The PDK used here is ASAP7 with modified .lib files: the timing, capacitance and power values were changed, while the .lef, .gds and wire RC files are unchanged. All results below are for the modified .lib, and differ from what the original PDK gives.

[config.mk]
export PLATFORM = asap7
export DESIGN_NAME = pipeline_elastic_reg_flat
export DESIGN_NICKNAME = d
export VERILOG_FILES = /design/src/rtl/pipeline_elastic_reg_if.sv /design/src/rtl/pipeline_elastic_reg.sv /design/src/flat_wrapper.sv
export SDC_FILE = /design/constraint.sdc
export NUM_CORES = 1
export LEC_CHECK = 0
export BC_NLDM_LIB_FILES = /design/modified/asap7sc7p5t_AO_RVT_FF_nldm_211120.lib /design/modified/asap7sc7p5t_INVBUF_RVT_FF_nldm_220122.lib /design/modified/asap7sc7p5t_OA_RVT_FF_nldm_211120.lib /design/modified/asap7sc7p5t_SIMPLE_RVT_FF_nldm_211120.lib /design/modified/asap7sc7p5t_SEQ_RVT_FF_nldm_220123.lib
export BUFFER_PORTS_ARGS = -buffer_cell BUFx2_ASAP7_75t_R
export CORE_UTILIZATION = 50
export CORNER = BC
export CTS_BUF_LIST = BUFx4_ASAP7_75t_R
export CTS_CLUSTER_SIZE = 20
export DETAILED_ROUTE_END_ITERATION = 16
export PLACE_DENSITY_LB_ADDON = 0.1
export SETUP_SLACK_MARGIN = 10.0
export SYNTH_ARGS = -nofsm -noshare
export SYNTH_HDL_FRONTEND = slang
export SYNTH_SLANG_ARGS = --single-unit
[constraint.sdc]
# times in ps, capacitances in fF
create_clock -name clk -period 280 [get_ports clk]
set_input_delay 56 -clock clk [delete_from_list [all_inputs] [get_ports clk]]
set_output_delay 56 -clock clk [all_outputs]
set_load 3 [all_outputs]
[src/rtl/pipeline_elastic_reg_if.sv]
// Upstream/downstream handshake bundle for the elastic pipeline register chain.
// Handshake: a word moves on a rising clock edge exactly when valid and ready
// are both high in that cycle. A producer holds valid and data stable until
// the transfer happens. ready_o is registered and never depends on ready_i
// within the same cycle. data_o is all-zero whenever valid_o is low.
interface pipeline_elastic_reg_if #(
  parameter int WIDTH = 32,
  parameter int DEPTH = 1
);
  localparam int CW = $clog2(2 * DEPTH + 1);

  logic [WIDTH-1:0]   data_i;
  logic               valid_i;
  logic               ready_o;
  logic [WIDTH-1:0]   data_o;
  logic               valid_o;
  logic               ready_i;
  logic [CW-1:0]      count_o;
  logic [2*DEPTH-1:0] state_dbg;  // per-stage FSM state, stage k at [2k+1:2k]

  modport slave (
    input  data_i, valid_i, ready_i,
    output ready_o, data_o, valid_o, count_o, state_dbg
  );

  modport master (
    output data_i, valid_i, ready_i,
    input  ready_o, data_o, valid_o, count_o, state_dbg
  );
endinterface

[src/rtl/pipeline_elastic_reg.sv]
// Elastic pipeline register chain: DEPTH stages, each with a main and a skid
// entry so upstream ready can be a flop. Supports flush, global hold and an
// occupancy count of payloads held in the chain.
module pipeline_elastic_reg #(
  parameter int WIDTH = 32,
  parameter int DEPTH = 1
) (
  input  logic                  clk,
  input  logic                  rst,
  input  logic                  flush_i,
  input  logic                  hold_i,
  pipeline_elastic_reg_if.slave bus
);
  localparam int CW = $clog2(2 * DEPTH + 1);

  typedef enum logic [1:0] {
    S_EMPTY = 2'd0,
    S_HALF  = 2'd1,
    S_FULL  = 2'd2
  } state_e;

  state_e           state_q [DEPTH];
  state_e           state_d [DEPTH];
  logic [WIDTH-1:0] main_q  [DEPTH];
  logic [WIDTH-1:0] main_d  [DEPTH];
  logic [WIDTH-1:0] skid_q  [DEPTH];
  logic [WIDTH-1:0] skid_d  [DEPTH];
  logic [WIDTH-1:0] in_data [DEPTH];
  logic [DEPTH-1:0] rdy_q;
  logic [DEPTH-1:0] rdy_d;
  logic [DEPTH-1:0] in_valid;
  logic [DEPTH-1:0] out_ready;
  logic [DEPTH-1:0] push;
  logic [DEPTH-1:0] pop;
  logic [CW-1:0]    count_q;
  logic [CW-1:0]    count_d;
  logic             out_valid;

  // Per-stage handshake: hold_i freezes every transfer in the chain.
  always_comb begin
    in_valid[0] = bus.valid_i;
    in_data[0]  = bus.data_i;
    for (int k = 1; k < DEPTH; k++) begin
      in_valid[k] = (state_q[k-1] != S_EMPTY);
      in_data[k]  = main_q[k-1];
    end
    out_ready[DEPTH-1] = bus.ready_i;
    for (int k = 0; k < DEPTH - 1; k++) begin
      out_ready[k] = rdy_q[k+1];
    end
    for (int k = 0; k < DEPTH; k++) begin
      push[k] = in_valid[k] & rdy_q[k] & ~hold_i;
      pop[k]  = (state_q[k] != S_EMPTY) & out_ready[k] & ~hold_i;
    end
  end

  // Stage FSM next state, entry data, registered ready and occupancy count.
  always_comb begin
    for (int k = 0; k < DEPTH; k++) begin
      state_d[k] = state_q[k];
      main_d[k]  = main_q[k];
      skid_d[k]  = skid_q[k];
      unique case (state_q[k])
        S_EMPTY: begin
          if (push[k]) begin
            state_d[k] = S_HALF;
            main_d[k]  = in_data[k];
          end
        end
        S_HALF: begin
          if (push[k] && pop[k]) begin
            main_d[k] = in_data[k];
          end else if (push[k]) begin
            state_d[k] = S_FULL;
            skid_d[k]  = in_data[k];
          end else if (pop[k]) begin
            state_d[k] = S_EMPTY;
            main_d[k]  = '0;
          end
        end
        S_FULL: begin
          // ready is low here, so only a pop can happen
          if (pop[k]) begin
            state_d[k] = S_HALF;
            main_d[k]  = skid_q[k];
            skid_d[k]  = '0;
          end
        end
        default: begin
          state_d[k] = S_EMPTY;
        end
      endcase
      if (flush_i) begin
        state_d[k] = S_EMPTY;
        main_d[k]  = '0;
        skid_d[k]  = '0;
      end
      rdy_d[k] = (state_d[k] != S_FULL);
    end

    count_d = count_q;
    if (push[0] && !pop[DEPTH-1]) begin
      count_d = count_q + CW'(1);
    end else if (!push[0] && pop[DEPTH-1]) begin
      count_d = count_q - CW'(1);
    end
    if (flush_i) begin
      count_d = '0;
    end
  end

  // State registers; reset empties the chain and makes stage 0 ready.
  always_ff @(posedge clk) begin
    if (rst) begin
      for (int k = 0; k < DEPTH; k++) begin
        state_q[k] <= S_EMPTY;
        main_q[k]  <= '0;
        skid_q[k]  <= '0;
      end
      rdy_q   <= '1;
      count_q <= '0;
    end else begin
      for (int k = 0; k < DEPTH; k++) begin
        state_q[k] <= state_d[k];
        main_q[k]  <= main_d[k];
        skid_q[k]  <= skid_d[k];
      end
      rdy_q   <= rdy_d;
      count_q <= count_d;
    end
  end

  // Outputs: hold masks the handshake combinationally, data is zero when idle.
  always_comb begin
    out_valid   = (state_q[DEPTH-1] != S_EMPTY) & ~hold_i;
    bus.valid_o = out_valid;
    bus.ready_o = rdy_q[0] & ~hold_i;
    bus.data_o  = out_valid ? main_q[DEPTH-1] : '0;
    bus.count_o = count_q;
    for (int k = 0; k < DEPTH; k++) begin
      bus.state_dbg[2*k +: 2] = state_q[k];
    end
  end

  // Occupancy can never exceed the chain capacity.
  count_le_cap: assert property (@(posedge clk) disable iff (rst)
    count_q <= CW'(2 * DEPTH));
endmodule
[src/flat_wrapper.sv]
// flat-port wrapper written by rule: the top's interface ports become plain ports
module pipeline_elastic_reg_flat 
#(
  parameter int WIDTH = 32,
  parameter int DEPTH = 1
)
  (clk, rst, flush_i, hold_i, bus_data_i, bus_valid_i, bus_ready_i, bus_ready_o, bus_data_o, bus_valid_o, bus_count_o, bus_state_dbg);
  pipeline_elastic_reg_if #(.WIDTH(WIDTH), .DEPTH(DEPTH)) bus_i ();
  input  logic clk;
  input  logic rst;
  input  logic flush_i;
  input  logic hold_i;
  input wire logic [$bits(bus_i.data_i)-1:0] bus_data_i;
  input wire logic [$bits(bus_i.valid_i)-1:0] bus_valid_i;
  input wire logic [$bits(bus_i.ready_i)-1:0] bus_ready_i;
  output wire logic [$bits(bus_i.ready_o)-1:0] bus_ready_o;
  output wire logic [$bits(bus_i.data_o)-1:0] bus_data_o;
  output wire logic [$bits(bus_i.valid_o)-1:0] bus_valid_o;
  output wire logic [$bits(bus_i.count_o)-1:0] bus_count_o;
  output wire logic [$bits(bus_i.state_dbg)-1:0] bus_state_dbg;
  assign bus_i.data_i = bus_data_i;
  assign bus_i.valid_i = bus_valid_i;
  assign bus_i.ready_i = bus_ready_i;
  assign bus_ready_o = bus_i.ready_o;
  assign bus_data_o = bus_i.data_o;
  assign bus_valid_o = bus_i.valid_o;
  assign bus_count_o = bus_i.count_o;
  assign bus_state_dbg = bus_i.state_dbg;
  pipeline_elastic_reg #(.WIDTH(WIDTH), .DEPTH(DEPTH)) u_core (.clk(clk), .rst(rst), .flush_i(flush_i), .hold_i(hold_i), .bus(bus_i));
endmodule
[asap7_excerpts/config.mk]
# Some lines of asap7/config.mk
# A value set with ?= is a default, which the design's own settings replace.
export DONT_USE_CELLS          = *x1p*_ASAP7* *xp*_ASAP7*
export DONT_USE_CELLS          += SDF* ICG*
export IO_PLACER_H             ?= M4
export IO_PLACER_V             ?= M5
export MIN_ROUTING_LAYER       ?= M2
export MIN_CLK_ROUTING_LAYER   ?= M4
export MAX_ROUTING_LAYER       ?= M7
[asap7_excerpts/tech.lef]
# Some lines of asap7/lef/asap7_tech_1x_201209.lef
LAYER M2
  TYPE ROUTING ;
  DIRECTION HORIZONTAL ;
  WIDTH 0.018 ;
  PITCH 0.045 0.036 ;
END M2
LAYER M3
  TYPE ROUTING ;
  DIRECTION VERTICAL ;
  PITCH 0.036 ;
  WIDTH 0.018 ;
END M3
LAYER M4
  TYPE ROUTING ;
  DIRECTION HORIZONTAL ;
  PITCH 0.048 ;
  WIDTH 0.024 ;
END M4
LAYER M5
  TYPE ROUTING ;
  DIRECTION VERTICAL ;
  PITCH 0.048 ;
  WIDTH 0.024 ;
END M5
LAYER M6
  TYPE ROUTING ;
  DIRECTION HORIZONTAL ;
  PITCH 0.064 ;
  WIDTH 0.032 ;
END M6
LAYER M7
  TYPE ROUTING ;
  DIRECTION VERTICAL ;
  PITCH 0.064 ;
  WIDTH 0.032 ;
  TYPE ROUTING ;
  DIRECTION VERTICAL ;
END M7
# Some lines of asap7/lef/asap7sc7p5t_28_R_1x_220121a.lef
SITE asap7sc7p5t
  CLASS CORE ;
  SIZE 0.054 BY 0.270 ;
END asap7sc7p5t
[asap7_excerpts/setRC.tcl]
# Some lines of asap7/setRC.tcl
# kohm/um and fF/um, for estimates until the routed wires are extracted.
set_layer_rc -layer M2 -resistance 4.62311E-02 -capacitance 1.84542E-01
set_layer_rc -layer M3 -resistance 3.63251E-02 -capacitance 1.53955E-01
set_layer_rc -layer M4 -resistance 2.03083E-02 -capacitance 1.89434E-01
set_layer_rc -layer M5 -resistance 1.93005E-02 -capacitance 1.71593E-01
set_layer_rc -layer M6 -resistance 1.18619E-02 -capacitance 1.76146E-01
set_layer_rc -layer M7 -resistance 1.25311E-02 -capacitance 1.47030E-01
set_wire_rc -signal -resistance 3.23151E-02 -capacitance 1.73323E-01
set_wire_rc -clock -resistance 5.13971E-02 -capacitance 1.44549E-01
[asap7_excerpts/modified/cells.lib]
/* modified .lib: these are not the original PDK's values */
/* An excerpt, not the whole library; the values are the modified ones that the flow read. It holds,
   for a selection of cell families, the type with the most instances after synthesis (run 1). It
   also covers part of the worst setup path after synthesis (run 1). Delay tables are given for some
   arcs of that path, cut to the rows and columns near its slews and loads. Further tables are
   examples, with their first few index points only. All files have the units and conditions of the
   first. Everything else is left out. */
/* /design/modified/asap7sc7p5t_AO_RVT_FF_nldm_211120.lib (modified) */
library (asap7sc7p5t_AO_RVT_FF_nldm_211120) {
  delay_model : table_lookup;
  capacitive_load_unit (1,ff);
  leakage_power_unit : "1pW";
  time_unit : "1ps";
  voltage_unit : "1V";
  nom_voltage : 0.77;
  lu_table_template (delay_template_7x7_x1) {
    variable_1 : input_net_transition;
    variable_2 : total_output_net_capacitance;
  }
  power_lut_template (power_template_7x7_x1) {
    variable_1 : input_transition_time;
    variable_2 : total_output_net_capacitance;
  }
  cell (AO21x1_ASAP7_75t_R) {
    area : 0.08748;
    leakage_power () {
      value : 88.5763;
    }
    pin (Y) {
      direction : output;
      function : "(A1 * A2) + (B)";
      timing () {
        related_pin : "A1";
        timing_sense : positive_unate;
        timing_type : combinational;
        cell_fall (delay_template_7x7_x1) {
          index_1 ("40, 80, 160");
          index_2 ("1.44, 2.88, 5.76");
          values ( \
            "34.3656, 39.714, 49.3669", \
            "42.8276, 48.0911, 57.9028", \
            "55.2192, 60.8533, 70.6431" \
          );
        }
      }
      internal_power () {
        related_pin : "B";
        when : "(!A1 * !A2)";
        rise_power (power_template_7x7_x1) {
          index_1 ("5, 10, 20");
          index_2 ("0.72, 1.44");
          values ( \
            "0.0971591, 0.10173", \
            "0.092494, 0.0962551", \
            "0.0897624, 0.0931718" \
          );
        }
      }
    }
    pin (A1) {
      direction : input;
      capacitance : 0.78741;
      rise_capacitance : 0.78741;
      fall_capacitance : 0.776728;
    }
    pin (A2) {
      direction : input;
      capacitance : 0.8054;
      rise_capacitance : 0.8054;
      fall_capacitance : 0.805181;
    }
    pin (B) {
      direction : input;
      capacitance : 0.805768;
      rise_capacitance : 0.796059;
      fall_capacitance : 0.805768;
    }
  }
}
/* /design/modified/asap7sc7p5t_INVBUF_RVT_FF_nldm_220122.lib (modified) */
library (asap7sc7p5t_INVBUF_RVT_FF_nldm_211120) {
  lu_table_template (delay_template_7x7_x1) {
    variable_1 : input_net_transition;
    variable_2 : total_output_net_capacitance;
  }
  cell (BUFx2_ASAP7_75t_R) {
    area : 0.0729;
    leakage_power () {
      value : 95.6765;
    }
    pin (Y) {
      direction : output;
      function : "A";
      timing () {
        related_pin : "A";
        timing_sense : positive_unate;
        timing_type : combinational;
        cell_fall (delay_template_7x7_x1) {
          index_1 ("20, 40, 80");
          index_2 ("5.76, 11.52");
          values ( \
            "45.4364, 58.4041", \
            "54.861, 67.999", \
            "67.8565, 81.3583" \
          );
        }
      }
    }
    pin (A) {
      direction : input;
      capacitance : 0.715532;
      rise_capacitance : 0.715532;
      fall_capacitance : 0.715115;
    }
  }
  cell (INVx1_ASAP7_75t_R) {
    area : 0.04374;
    leakage_power () {
      value : 23.1575;
    }
    pin (Y) {
      direction : output;
      function : "!A";
      timing () {
        related_pin : "A";
        timing_sense : negative_unate;
        timing_type : combinational;
        cell_rise (delay_template_7x7_x1) {
          index_1 ("5, 10, 20");
          index_2 ("0.72, 1.44");
          values ( \
            "9.42095, 13.0031", \
            "12.1019, 16.0535", \
            "15.896, 21.1449" \
          );
        }
      }
    }
    pin (A) {
      direction : input;
      capacitance : 0.738413;
      rise_capacitance : 0.738372;
      fall_capacitance : 0.738413;
    }
  }
}
/* /design/modified/asap7sc7p5t_OA_RVT_FF_nldm_211120.lib (modified) */
library (asap7sc7p5t_OA_RVT_FF_nldm_211120) {
  lu_table_template (delay_template_7x7_x1) {
    variable_1 : input_net_transition;
    variable_2 : total_output_net_capacitance;
  }
  cell (OA211x2_ASAP7_75t_R) {
    area : 0.11664;
    leakage_power () {
      value : 57.1324;
    }
    pin (Y) {
      direction : output;
      function : "(A1 * B * C) + (A2 * B * C)";
      timing () {
        related_pin : "A1";
        timing_sense : positive_unate;
        timing_type : combinational;
        cell_rise (delay_template_7x7_x1) {
          index_1 ("5, 10, 20");
          index_2 ("1.44, 2.88");
          values ( \
            "20.7141, 23.8005", \
            "22.2332, 25.2172", \
            "25.1579, 28.2144" \
          );
        }
      }
    }
    pin (A1) {
      direction : input;
      capacitance : 0.449168;
      rise_capacitance : 0.44541;
      fall_capacitance : 0.449168;
    }
    pin (A2) {
      direction : input;
      capacitance : 0.473448;
      rise_capacitance : 0.473156;
      fall_capacitance : 0.473448;
    }
    pin (B) {
      direction : input;
      capacitance : 0.362724;
      rise_capacitance : 0.362724;
      fall_capacitance : 0.357142;
    }
    pin (C) {
      direction : input;
      capacitance : 0.371227;
      rise_capacitance : 0.371227;
      fall_capacitance : 0.364488;
    }
  }
}
/* /design/modified/asap7sc7p5t_SIMPLE_RVT_FF_nldm_211120.lib (modified) */
library (asap7sc7p5t_SIMPLE_RVT_FF_nldm_250407) {
  lu_table_template (delay_template_7x7) {
    variable_1 : input_net_transition;
    variable_2 : total_output_net_capacitance;
  }
  power_lut_template (power_template_7x7) {
    variable_1 : input_transition_time;
    variable_2 : total_output_net_capacitance;
  }
  cell (AND2x2_ASAP7_75t_R) {
    area : 0.08748;
    cell_leakage_power : 77.6811;
    leakage_power () {
      value : 77.6811;
    }
    pin (Y) {
      direction : output;
      function : "(A * B)";
      timing () {
        related_pin : "A";
        timing_sense : positive_unate;
        timing_type : combinational;
        cell_rise (delay_template_7x7) {
          index_1 ("5, 10");
          index_2 ("1.44, 2.88");
          values ( \
            "19.9373, 23.3512", \
            "21.2681, 24.6787" \
          );
        }
      }
    }
    pin (A) {
      direction : input;
      capacitance : 0.469387;
      rise_capacitance : 0.469387;
      fall_capacitance : 0.460016;
    }
    pin (B) {
      direction : input;
      capacitance : 0.478919;
      rise_capacitance : 0.478195;
      fall_capacitance : 0.478919;
    }
  }
  cell (NAND2x2_ASAP7_75t_R) {
    area : 0.1458;
    cell_leakage_power : 144.587;
    leakage_power () {
      value : 144.587;
    }
    pin (Y) {
      direction : output;
      function : "(!A) + (!B)";
      timing () {
        related_pin : "A";
        timing_sense : negative_unate;
        timing_type : combinational;
        cell_rise (delay_template_7x7) {
          index_1 ("5, 10");
          index_2 ("1.44, 2.88, 5.76");
          values ( \
            "14.2491, 17.9818, 25.2272", \
            "17.2949, 21.0502, 28.3418" \
          );
        }
      }
      internal_power () {
        related_pin : "B";
        rise_power (power_template_7x7) {
          index_1 ("5, 10");
          index_2 ("1.44, 2.88, 5.76");
          values ( \
            "0.417589, 0.455728, 0.489592", \
            "0.381242, 0.414522, 0.45424" \
          );
        }
      }
    }
    pin (A) {
      direction : input;
      capacitance : 2.51891;
      rise_capacitance : 2.51891;
      fall_capacitance : 2.44343;
    }
    pin (B) {
      direction : input;
      capacitance : 2.66611;
      rise_capacitance : 2.66154;
      fall_capacitance : 2.66611;
    }
  }
  cell (NOR2x1_ASAP7_75t_R) {
    area : 0.08748;
    cell_leakage_power : 47.2491;
    leakage_power () {
      value : 47.2491;
    }
    pin (Y) {
      direction : output;
      function : "(!A * !B)";
      timing () {
        related_pin : "B";
        timing_sense : negative_unate;
        timing_type : combinational;
        cell_rise (delay_template_7x7) {
          index_1 ("20, 40, 80, 160");
          index_2 ("2.88, 5.76");
          values ( \
            "22.7521, 33.1679", \
            "29.1026, 41.8252", \
            "37.5682, 54.2691", \
            "48.492, 70.4933" \
          );
        }
      }
    }
    pin (A) {
      direction : input;
      capacitance : 1.10033;
      rise_capacitance : 1.06328;
      fall_capacitance : 1.10033;
    }
    pin (B) {
      direction : input;
      capacitance : 1.11523;
      rise_capacitance : 1.11523;
      fall_capacitance : 1.11325;
    }
  }
  cell (OR3x1_ASAP7_75t_R) {
    area : 0.08748;
    cell_leakage_power : 77.9032;
    leakage_power () {
      value : 77.9032;
    }
    pin (Y) {
      direction : output;
      function : "(A) + (B) + (C)";
      timing () {
        related_pin : "A";
        timing_sense : positive_unate;
        timing_type : combinational;
        cell_rise (delay_template_7x7) {
          index_1 ("5, 10");
          index_2 ("0.72, 1.44, 2.88");
          values ( \
            "11.1838, 13.514, 17.8817", \
            "12.7593, 15.0924, 19.4685" \
          );
        }
      }
    }
    pin (A) {
      direction : input;
      capacitance : 0.810582;
      rise_capacitance : 0.810582;
      fall_capacitance : 0.809059;
    }
    pin (B) {
      direction : input;
      capacitance : 0.760352;
      rise_capacitance : 0.74581;
      fall_capacitance : 0.760352;
    }
    pin (C) {
      direction : input;
      capacitance : 0.801372;
      rise_capacitance : 0.785122;
      fall_capacitance : 0.801372;
    }
  }
}
/* /design/modified/asap7sc7p5t_SEQ_RVT_FF_nldm_220123.lib (modified) */
library (asap7sc7p5t_SEQ_RVT_FF_nldm_220123) {
  lu_table_template (delay_template_7x7) {
    variable_1 : input_net_transition;
    variable_2 : total_output_net_capacitance;
  }
  power_lut_template (passive_power_template_7x1) {
    variable_1 : input_transition_time;
  }
  cell (DFFHQNx1_ASAP7_75t_R) {
    area : 0.2916;
    leakage_power () {
      value : 90.4188;
    }
    pin (QN) {
      direction : output;
      function : "IQN";
      timing () {
        related_pin : "CLK";
        timing_sense : non_unate;
        timing_type : rising_edge;
        cell_fall (delay_template_7x7) {
          index_1 ("5, 10");
          index_2 ("2.88, 5.76");
          values ( \
            "48.6316, 58.9978", \
            "50.4211, 60.7862" \
          );
        }
      }
    }
    pin (CLK) {
      direction : input;
      capacitance : 0.563771;
      rise_capacitance : 0.558845;
      fall_capacitance : 0.563771;
      internal_power () {
        when : "(!D * !QN)";
        fall_power (passive_power_template_7x1) {
          index_1 ("5, 10");
          values ( \
            "0.934321, 0.926779" \
          );
        }
      }
    }
    pin (D) {
      direction : input;
      capacitance : 0.671058;
      rise_capacitance : 0.671058;
      fall_capacitance : 0.668796;
    }
    ff (IQN,IQNN) {
      clocked_on : "CLK";
      next_state : "!D";
    }
  }
}
Results with the modified .lib:
# Cells and area after synthesis (run 1), for the excerpt's cell types
# cell_type n total_area_um2
set synth_cell_usage {}
lappend synth_cell_usage {INVx1 72 3.149}
lappend synth_cell_usage {DFFHQNx1 69 20.120}
lappend synth_cell_usage {AO21x1 66 5.774}
lappend synth_cell_usage {BUFx2 42 3.062}
lappend synth_cell_usage {OA211x2 35 4.082}
lappend synth_cell_usage {OR3x1 35 3.062}
lappend synth_cell_usage {NOR2x1 34 2.974}
lappend synth_cell_usage {NAND2x2 30 4.374}
lappend synth_cell_usage {AND2x2 5 0.437}
lappend synth_cell_usage {{other types (19)} 133 19.945}
lappend synth_cell_usage {total 521 66.981}

# Worst setup path after synthesis (run 1), arc by arc
# OpenSTA, ideal clock, no wires.
dict set report synth_launch {
  path_type {register to output}
  launch_clock_arrival_ps 0.0
}
# cell_type arc edges input_transition_ps fanout output_load_fF cell_delay_ps out_arrival_ps
set synth_arcs {}
lappend synth_arcs {DFFHQNx1 {CLK to QN} {rise to fall} 0.0 5 3.78 50.1 50.1}
lappend synth_arcs {BUFx2 {A to Y} {fall to fall} 33.9 10 7.67 56.3 106.4}
lappend synth_arcs {AO21x1 {A1 to Y} {fall to fall} 42.2 6 5.11 47.7 154.0}
lappend synth_arcs {BUFx2 {A to Y} {fall to fall} 38.8 10 11.13 66.5 220.6}
lappend synth_arcs {NOR2x1 {B to Y} {fall to rise} 57.9 1 3.00 33.5 254.1}
dict set report synth_capture {
  arrival_time_ps 254.1
  required_time_ps 224.0
  path_slack_ps -30.1
}

Results with the modified .lib:
==> impl_metrics.json, run 1 <==
{
  "status": "finished with violations",
  "violations": "negative setup slack",
  "slowest_delay_ps": 56,
  "sequentialPowerShare": 0.523,
  "max_cap_violations": 0,
  "ys_types": 28,
  "syn2layout_area_growth_pct": 36.7,
  "portBuffers": 75,
  "syn_avg_cell_area_um2": 0.129,
  "crit_path_end_kind": "output pin",
  "r2r_end": "u_core.skid_q[0][22]$_SDFFE_PP0P_",
  "seq_area_frac_synth": 0.300,
  "cts_tree": "built",
  "crit_path_start": "u_core.state_q[0][0]$_SDFF_PP0_",
  "rr_worst_depth": 9,
  "drive_gt1_frac": 0.539,
  "crit_fanout": 10,
  "crit_chain": "AO21x2 -> BUFx12f -> NOR2x2 -> BUFx3",
  "cts_root_buf": "BUFx4",
  "min_path_type": "in2reg",
  "synth_most_common_cell": "INVx1",
  "coreArea_um2": 130,
  "ys_ff_latch": 69,
  "start_util": 0.514,
  "netlist.area_leader.share": 0.300,
  "die_h_um": 13.6,
  "critPathRequiredTime_ps": 224,
  "cp_num_buf_inv": 2,
  "numCtsBuffers": 9,
  "synthesis.nets": 559,
  "clk_latency_ps": 98,
  "critPathKind": "reg2out",
  "setup_ws_ps": -94.6,
  "cp.arrival_ps": 319,
  "p_sw_frac": 0.269,
  "drtIter0Drc": 128,
  "cts.sinks": 69,
  "path_depth": 4,
  "power_density_nw_per_um2": 10500,
  "p_sw_uw": 258,
  "fin_skew_ps": 6.17,
  "route.final.wire_length_um": 1690,
  "syn_area_um2": 67.0,
  "synth_ff_type": "DFFHQNx1",
  "crit_family": "buffers and inverters",
  "synthTopCellsByCount": "INVx1, DFFHQNx1, AO21x1",
  "final.min_clock_period_ps": 375,
  "worst-slew-pin-transition_ps": 94.1,
  "slew_headroom": 0.706,
  "regArea_um2": 20.1,
  "place_area_um2": 76.5,
  "dp_cells": 667,
  "drcViolationCount": 0,
  "num-fill-cells": 630,
  "drv_slew": 0,
  "hold_viol": 0,
  "first_global_vias": 5072,
  "antenna-diode-count": 0,
  "clkPwrFrac": 0.258,
  "grt_first_pass_wirelength_um": 2460,
  "vias": 5548,
  "fin_cells": 765,
  "r2r_slack_ps": -67,
  "overflow": 0,
  "dp_hpwl_um": 1000,
  "start_kind": "flip-flop",
  "post-place-ws_ps": -56.3,
  "dieArea_um2": 184,
  "combPwrFrac": 0.218,
  "grt_use_total": 0.106,
  "clkTransAtPathRegs_ps": 32,
  "routabilityCongestion": 0.540,
  "final_nets": 716,
  "drtAntennaViolNets": 0,
  "setup_viol": 104,
  "cts_htree_levels": 3,
  "num_io_pins": 76,
  "grt_max_degree": 33,
  "synth.area.top_cells": "DFFHQNx1, AOI21x1, OA221x2, AO21x1, NAND2x2",
  "ir_drop_mv": 3.27,
  "timing.final.crit_share": 1.34,
  "yosys_warnings": 1,
  "leakage_uw": 0.0608,
  "cellInternalPower_uw": 700,
  "ys_async_sr_fraction": 0,
  "clockBufferDepth": 2,
  "r2r-start": "u_core.state_q[0][0]$_SDFF_PP0_",
  "rsz0062_at_grt": "true",
  "die_x_um": 13.6,
  "synth.largest_area_cell": "DFFHQNx1",
  "rows": 42,
  "final_area_um2": 91.6,
  "wire_per_inst_um": 2.21,
  "slowest_stage": "DFFHQNx2",
  "netlist_instances": 521,
  "fmax_mhz": 2670,
  "crit_path_end": "bus_data_o[20]",
  "multiInputGateArea_um2": 41.4,
  "drt-vias-per-instance": 7.25,
  "firstDrtPassIters": 3
}
## placed cells by master (no fill, tap or decap), types with 3 or more instances in the layout
cell / n
AND2x2: 4
AO21x1: 65
AOI21x1: 65
BUFx12f: 13
BUFx2: 69
BUFx3: 34
BUFx4: 11
BUFx6f: 77
DFFHQNx1: 68
INVx1: 68
INVx2: 6
NAND2x1: 3
NAND2x2: 36
NOR2x2: 32
OA211x2: 35
OA21x2: 4
OA221x2: 32
OR3x1: 34
OR4x1: 3
## kinds of logic after synthesis
group,synth area share
and+or+nand+nor,0.193
buffers and inverters,0.118
DFF,0.300
AOI/OAI and AO/OA,0.389
## final cells by class
type	instances	area share
clock buffers	10	0.0111
clock inverters	4	0.00255
inverters	73	0.0374
multi-input cells	330	0.453
flip-flops and latches	69	0.220
well taps	84	0.0268
repair buffers	195	0.250
## power by group through the flow
stage	clock (uW)	combinational, uW	sequential, uW
6_report	247	209	502
5_1_grt	256	216	502
4_1_cts	246	197	501
3_5_place_dp	0	165	520
3_3_place_gp	0	164	520
2_1_floorplan	0	122	519
## per-layer routing
metal / vias to the layer above / track usage / wire length (um)
M7: - / 0 / 0
M6: 0 / 0 / 0
M5: 0 / 0.0262 / 50
M4: 52 / 0.0286 / 151
M3: 299 / 0.222 / 875
M2: 3078 / 0.236 / 609
M1: 2119 / - / -
## worst min-delay path by stage
| stage | from | to | slack (ps) | cells past startpoint |
|---|---|---|---|---|
| floorplan | u_core.skid_q[0][0]$_SDFFE_PP0P_ | u_core.skid_q[0][0]$_SDFFE_PP0P_ | 55 | 2 |
| global placement | u_core.skid_q[0][29]$_SDFFE_PP0P_ | u_core.skid_q[0][29]$_SDFFE_PP0P_ | 56 | 2 |
| detailed placement | u_core.skid_q[0][14]$_SDFFE_PP0P_ | u_core.skid_q[0][14]$_SDFFE_PP0P_ | 56 | 2 |
| CTS | bus_data_i[22] | u_core.skid_q[0][22]$_SDFFE_PP0P_ | 0.3 | 3 |
| global route | bus_data_i[30] | u_core.skid_q[0][30]$_SDFFE_PP0P_ | 1 | 3 |
| finish | bus_data_i[30] | u_core.skid_q[0][30]$_SDFFE_PP0P_ | 2 | 3 |
## worst register-to-register path: cells and delay by family, from the launching register on
family / cells / stage delay (ps)
AO/OA/AOI/OAI: 1 / 14
buffers and inverters: 6 / 190
flip-flops: 1 / 56
AND/OR/NAND/NOR: 2 / 73
## registers in the layout, indices dropped and copies added (netlist names)
name,count
u_core.main_q,32
u_core.skid_q,32
u_core.bus.count_o,2
u_core.rdy_q,1
u_core.state_q,2
## timing repair
| action | CTS | global route |
|---|---|---|
| endpoints found under the hold margin | 29 | 3 |
| resized for setup | 139 | 67 |
| endpoints found under the setup margin | 80 | 105 |
| hold buffers | 29 | 3 |
| pin swaps | 20 | 15 |
| setup buffers | 11 | 20 |
| cloned | 14 | 8 |
## stage by stage
stage	utilization	TNS [ps]	power, uW	hold WS, ps
final	0.702	-6180	958	1.78
after global routing	0.702	-6921	974	1.08
after CTS	0.662	-4448	944	0.315
after detailed placement	0.587	-3269	685	56.0
after global placement	0.587	-3233	683	56.0
after floorplan	-	-437	640	55.0
Power figures use the tool's default switching activity.
==> inputs of run 2 (changes only) <==
--- a/constraint.sdc
+++ b/constraint.sdc
@@ -4,2 +4,2 @@
 set_output_delay 56 -clock clk [all_outputs]
-set_load 3 [all_outputs]
+set_load 1 [all_outputs]
Results with the modified .lib:
==> impl_metrics.json, run 2 (same netlist as run 1, synthesis figures left out) <==
{
  "status": "finished with violations",
  "violations": "negative setup slack",
  "grt_max_degree": 25,
  "cts_root_buf": "BUFx4",
  "clkTransAtPathRegs_ps": 35,
  "crit_chain": "AO21x2 -> BUFx6f -> INVx1 -> BUFx2",
  "timing.final.crit_share": 1.29,
  "critPathRequiredTime_ps": 224,
  "hold_viol": 0,
  "worst-slew-pin-transition_ps": 106,
  "final_nets": 708,
  "final_core_util": 0.671,
  "drtIter0Drc": 98,
  "die_h_um": 13.6,
  "rr_worst_depth": 9,
  "min-delay-start": "flush_i",
  "fmax_mhz": 2780,
  "drtAntennaViolNets": 0,
  "drv_slew": 0,
  "max_cap_violations": 0,
  "wire_per_inst_um": 2.23,
  "portBuffers": 75,
  "critPathKind": "reg2out",
  "start_util": 0.514,
  "r2r-start": "u_core.state_q[0][1]$_SDFF_PP0_",
  "vias": 5540,
  "coreArea_um2": 130,
  "rsz0062_at_grt": "true",
  "cp_num_buf_inv": 3,
  "reg_top3": "u_core.main_q x32, u_core.skid_q x32",
  "cts.sinks": 69,
  "cp.arrival_ps": 304,
  "grt_use_total": 0.113,
  "first_global_vias": 5070,
  "clockBufferDepth": 2,
  "numCtsBuffers": 9,
  "drive_gt1_frac": 0.496,
  "ir_drop_mv": 4.01,
  "routabilityCongestion": 0.531,
  "dieArea_um2": 184,
  "setup_viol": 103,
  "layout_commonest_cell": "BUFx2",
  "setup_ws_ps": -79.9,
  "start_kind": "flip-flop",
  "num_io_pins": 76,
  "drt-vias-per-instance": 7.31,
  "min_path_type": "in2reg",
  "clk_latency_ps": 99,
  "antenna-diode-count": 0,
  "grt_first_pass_wirelength_um": 2600,
  "power_density_nw_per_um2": 10900,
  "slowest_stage": "DFFHQNx2",
  "slew_headroom": 0.670,
  "final_cell_mix": "BUFx2, INVx1, DFFHQNx1",
  "leakage_uw": 0.0535,
  "crit_family": "buffers and inverters",
  "crit_fanout": 13,
  "r2r_end": "u_core.skid_q[0][1]$_SDFFE_PP0P_",
  "cts_tree": "built",
  "die_x_um": 13.6,
  "rows": 42,
  "slowest_delay_ps": 56,
  "min_to": "u_core.bus.count_o[0]$_SDFFE_PP0P_",
  "total_power_uw": 958,
  "final.min_clock_period_ps": 360,
  "fin_skew_ps": 7.08,
  "syn2layout_area_growth_pct": 30.7,
  "overflow": 0,
  "r2r_slack_ps": -75,
  "whs_path_depth": 4,
  "cts_htree_levels": 3,
  "dp_hpwl_um": 971,
  "firstDrtPassIters": 4,
  "crit_path_end_kind": "output pin",
  "drcViolationCount": 0,
  "route.final.wire_length_um": 1690
}
## run 2: cell types whose count changed in the layout (fill, tap and decap cells not counted), moves of 2 or more
cell	change
BUFx2	+6
NOR2x1	+27
NOR2x2	-27
AO211x2	+3
NAND2x2	+2
BUFx6f	-41
BUFx3	+22
## run 2: layer usage
| layer | global-route usage | wire, um |
|---|---|---|
| M3 | 0.225 | 831 |
| M4 | 0.0275 | 168 |
| M5 | 0.0349 | 55 |
| M6 | 0 | 0 |
| M2 | 0.266 | 633 |
| M7 | 0 | 0 |
## run 2: through the flow
stage / hold slack (ps) / setup WS (ps) / instances / area [um2] / setup TNS [ps]
5_1_grt: 16.4 / -91.7 / 758 / 87.5 / -6735
3_5_place_dp: 56.0 / -19.9 / 662 / 74.6 / -1341
2_1_floorplan: 55.0 / -6.38 / 521 / 68.1 / -191
3_3_place_gp: 56.0 / -19.9 / 662 / 74.6 / -1259
4_1_cts: 16.0 / -81.9 / 749 / 85.9 / -3727
6_report: 18.0 / -79.9 / 758 / 87.5 / -6005
## run 2: cell type report
cell class	count	area (um2)
Fill cell	699	42.9
Multi-Input combinational cell	336	41.1
Sequential cell	69	20.1
Timing Repair Buffer	181	19.0
Inverter	73	3.43
Tap cell	84	2.45
Clock buffer	11	1.12
Clock inverter	4	0.233
## run 2: worst reg2reg max path, stage by stage (launching register included)
cell      delay, ps
DFFHQNx2         57
BUFx3            33
BUFx6f           29
BUFx3            31
BUFx6f           28
AND5x2           39
BUFx6f           45
BUFx12f          33
OR3x1            33
AOI21x1          13
## run 2: power breakdown
group          internal (uW)  total [uW]  leakage, uW  switching, uW
Combinational            102         199       0.0456           96.9
Sequential               487         499      0.00684           12.6
Clock                    114         260      0.00101            146
Total                    703         958       0.0535            255
## run 2: worst max-delay path by stage
| stage | slack [ps] | cells after the start | from | to |
|---|---|---|---|---|
| 2_1_floorplan | -6 | 8 | hold_i | u_core.skid_q[0][0]$_SDFFE_PP0P_ |
| 3_3_place_gp | -20 | 4 | u_core.state_q[0][0]$_SDFF_PP0_ | u_core.main_q[0][8]$_SDFFE_PP0P_ |
| 3_5_place_dp | -20 | 5 | hold_i | u_core.main_q[0][5]$_SDFFE_PP0P_ |
| 4_1_cts | -82 | 4 | u_core.state_q[0][1]$_SDFF_PP0_ | bus_valid_o |
| 5_1_grt | -92 | 4 | u_core.state_q[0][1]$_SDFF_PP0_ | bus_valid_o |
| 6_report | -80 | 4 | u_core.state_q[0][0]$_SDFF_PP0_ | bus_valid_o |
## run 2: timing repair
action	4_1_cts	5_1_grt
endpoints found under the setup margin	104	105
gates cloned	20	2
hold buffers	34	0
setup buffers	19	12
pin swaps	16	5
hold endpoints to repair	33	0
gates resized for setup	107	28
==> inputs of run 3 (changes only) <==
--- a/config.mk
+++ b/config.mk
@@ -7,2 +7,3 @@
 export LEC_CHECK = 0
+export ABC_AREA = 1
 export BC_NLDM_LIB_FILES = /design/modified/asap7sc7p5t_AO_RVT_FF_nldm_211120.lib /design/modified/asap7sc7p5t_INVBUF_RVT_FF_nldm_220122.lib /design/modified/asap7sc7p5t_OA_RVT_FF_nldm_211120.lib /design/modified/asap7sc7p5t_SIMPLE_RVT_FF_nldm_211120.lib /design/modified/asap7sc7p5t_SEQ_RVT_FF_nldm_220123.lib
--- a/constraint.sdc
+++ b/constraint.sdc
@@ -4,2 +4,2 @@
 set_output_delay 56 -clock clk [all_outputs]
-set_load 1 [all_outputs]
+set_load 2 [all_outputs]
Results with the modified .lib:
==> impl_metrics.json, run 3 <==
{
  "status": "finished with violations",
  "violations": "negative setup slack",
  "synth.largest_area_cell": "DFFHQNx1",
  "dr_wl_m3_um": 653,
  "cts.sinks": 69,
  "start_kind": "flip-flop",
  "antenna-diode-count": 0,
  "rows": 40,
  "drcViolationCount": 0,
  "firstDrtPassIters": 4,
  "cts_root_buf": "BUFx4",
  "drv_slew": 0,
  "numCtsBuffers": 9,
  "grt_first_pass_wirelength_um": 2120,
  "netlist_instances": 482,
  "timing.final.crit_share": 1.33,
  "synth_ff_type": "DFFHQNx1",
  "ys_async_sr_fraction": 0,
  "regArea_um2": 20.1,
  "final_cell_mix": "NOR2x1, BUFx2, OAI21x1",
  "drtAntennaViolNets": 0,
  "syn_avg_cell_area_um2": 0.124,
  "num_io_pins": 76,
  "rsz0062_at_grt": "true",
  "coreArea_um2": 117,
  "grt_use_total": 0.0990,
  "ys_ff_latch": 69,
  "whs_ps": 7.38,
  "die_h_um": 12.9,
  "crit_family": "buffers and inverters",
  "r2r_slack_ps": -80,
  "top_layer": "M5",
  "cp_num_buf_inv": 3,
  "final.min_clock_period_ps": 374,
  "layout_commonest_cell": "NOR2x1",
  "drtIter0Drc": 56,
  "crit_chain": "INVx4 -> OAI21x1 -> BUFx6f -> NOR2x1 -> BUFx3",
  "hold_viol": 0,
  "min_path_type": "in2reg",
  "wl_m2_um": 504,
  "slowest_stage": "DFFHQNx2",
  "power_density_nw_per_um2": 11500,
  "max_cap_violations": 0,
  "seq_area_frac_synth": 0.337,
  "clockBufferDepth": 2,
  "leakage_uw": 0.0467,
  "worst-slew-pin-transition_ps": 83.8,
  "start_util": 0.510,
  "syn_area_um2": 59.7,
  "cts_htree_levels": 3,
  "slowest_delay_ps": 60,
  "drive_gt1_frac": 0.427,
  "ys_types": 23,
  "wire_per_inst_um": 1.85,
  "final_nets": 663,
  "synthesis.nets": 520,
  "die_x_um": 12.9,
  "crit_fanout": 7,
  "total_power_uw": 905,
  "syn2layout_area_growth_pct": 32.0,
  "cts_tree": "built",
  "multiInputGateArea_um2": 35.3,
  "synth.area.top_cells": "DFFHQNx1, NOR2x1, OAI21x1, AOI21x1, OA21x2",
  "first_global_vias": 4584,
  "num-fill-cells": 628,
  "dieArea_um2": 167,
  "vias": 4681,
  "yosys_warnings": 1,
  "ir_drop_mv": 5.66,
  "setup_viol": 104,
  "slew_headroom": 0.738,
  "synthTopCellsByCount": "NOR2x1, OAI21x1, DFFHQNx1",
  "clk_latency_ps": 97,
  "critPathRequiredTime_ps": 224,
  "routabilityCongestion": 0.532,
  "reg_top3": "u_core.main_q x32, u_core.skid_q x32",
  "fmax_mhz": 2680,
  "portBuffers": 75,
  "netlist.area_leader.share": 0.337,
  "routed-wl-m4_um": 109,
  "cp.arrival_ps": 318,
  "drt-vias-per-instance": 6.59,
  "dp_hpwl_um": 878,
  "route.final.wire_length_um": 1310,
  "overflow": 0,
  "setup_ws_ps": -93.5,
  "clkTransAtPathRegs_ps": 35,
  "crit_path_end_kind": "output pin",
  "synth_most_common_cell": "NOR2x1",
  "critPathKind": "reg2out",
  "grt_max_degree": 19,
  "fin_skew_ps": 6.04
}
-- run 3: report_power, final --
part	internal (uW)	leakage (uW)	total, uW	switching (uW)
Sequential	486	0.00681	492	6.44
Combinational	67.6	0.0388	144	76.7
Clock	118	0.00108	269	151
Total	671	0.0467	905	234
-- run 3: kinds of logic (layout without fill, tap and decap cells) --
family / count (synthesis) / after routing / synth area share
AOI/OAI and AO/OA: 177 / 177 / 0.336
and+or+nand+nor: 151 / 151 / 0.227
buffers and inverters: 85 / 233 / 0.0996
DFF: 69 / 69 / 0.337
-- run 3: tightest hold or removal path: stages --
cell,delay [ps]
BUFx2,20
BUFx2,27
OAI21x1,8
AOI21x1,10
-- run 3: layout make-up --
cell class,instances,share of cell area
clock inverters,5,0.00444
clock buffers,11,0.0142
well taps,80,0.0296
multi-input cells,328,0.447
inverters,45,0.0274
repair buffers,172,0.222
flip-flops and latches,69,0.255
-- run 3: what timing repair did --
action / in CTS / in global routing
resized for setup: 90 / 27
gates cloned: 10 / 0
hold buffers: 32 / 0
endpoints found under the setup margin: 102 / 107
hold endpoints to repair: 64 / 0
pin swaps: 68 / 12
setup buffers: 12 / 3
-- run 3: worst paths after layout --
path | endpoint | from | cells past startpoint
max | bus_data_o[23] | u_core.state_q[0][0]$_SDFF_PP0_ | 5
min | u_core.main_q[0][14]$_SDFFE_PP0P_ | bus_data_i[14] | 4
max reg2reg | u_core.main_q[0][15]$_SDFFE_PP0P_ | u_core.state_q[0][0]$_SDFF_PP0_ | 9
min reg2reg | u_core.skid_q[0][4]$_SDFFE_PP0P_ | u_core.skid_q[0][4]$_SDFFE_PP0P_ | 2
-- run 3: per-stage QoR --
step	worst slack [ps]	utilization	instances	setup TNS [ps]	area, um2
after floorplan	-12.4	-	482	-640	60.4
after global placement	-22.1	0.588	639	-1400	69.0
after detailed placement	-23.6	0.588	639	-1465	69.0
after CTS	-91.7	0.658	708	-7351	77.1
after global routing	-105	0.673	710	-8636	78.9
final	-93.5	0.673	710	-7686	78.9
-- run 3: layer usage --
metal,up-vias,global-route usage
M3,255,0.203
M6,0,0
M4,54,0.0269
M2,2509,0.220
M5,0,0.0333
M1,1863,-
M7,-,0
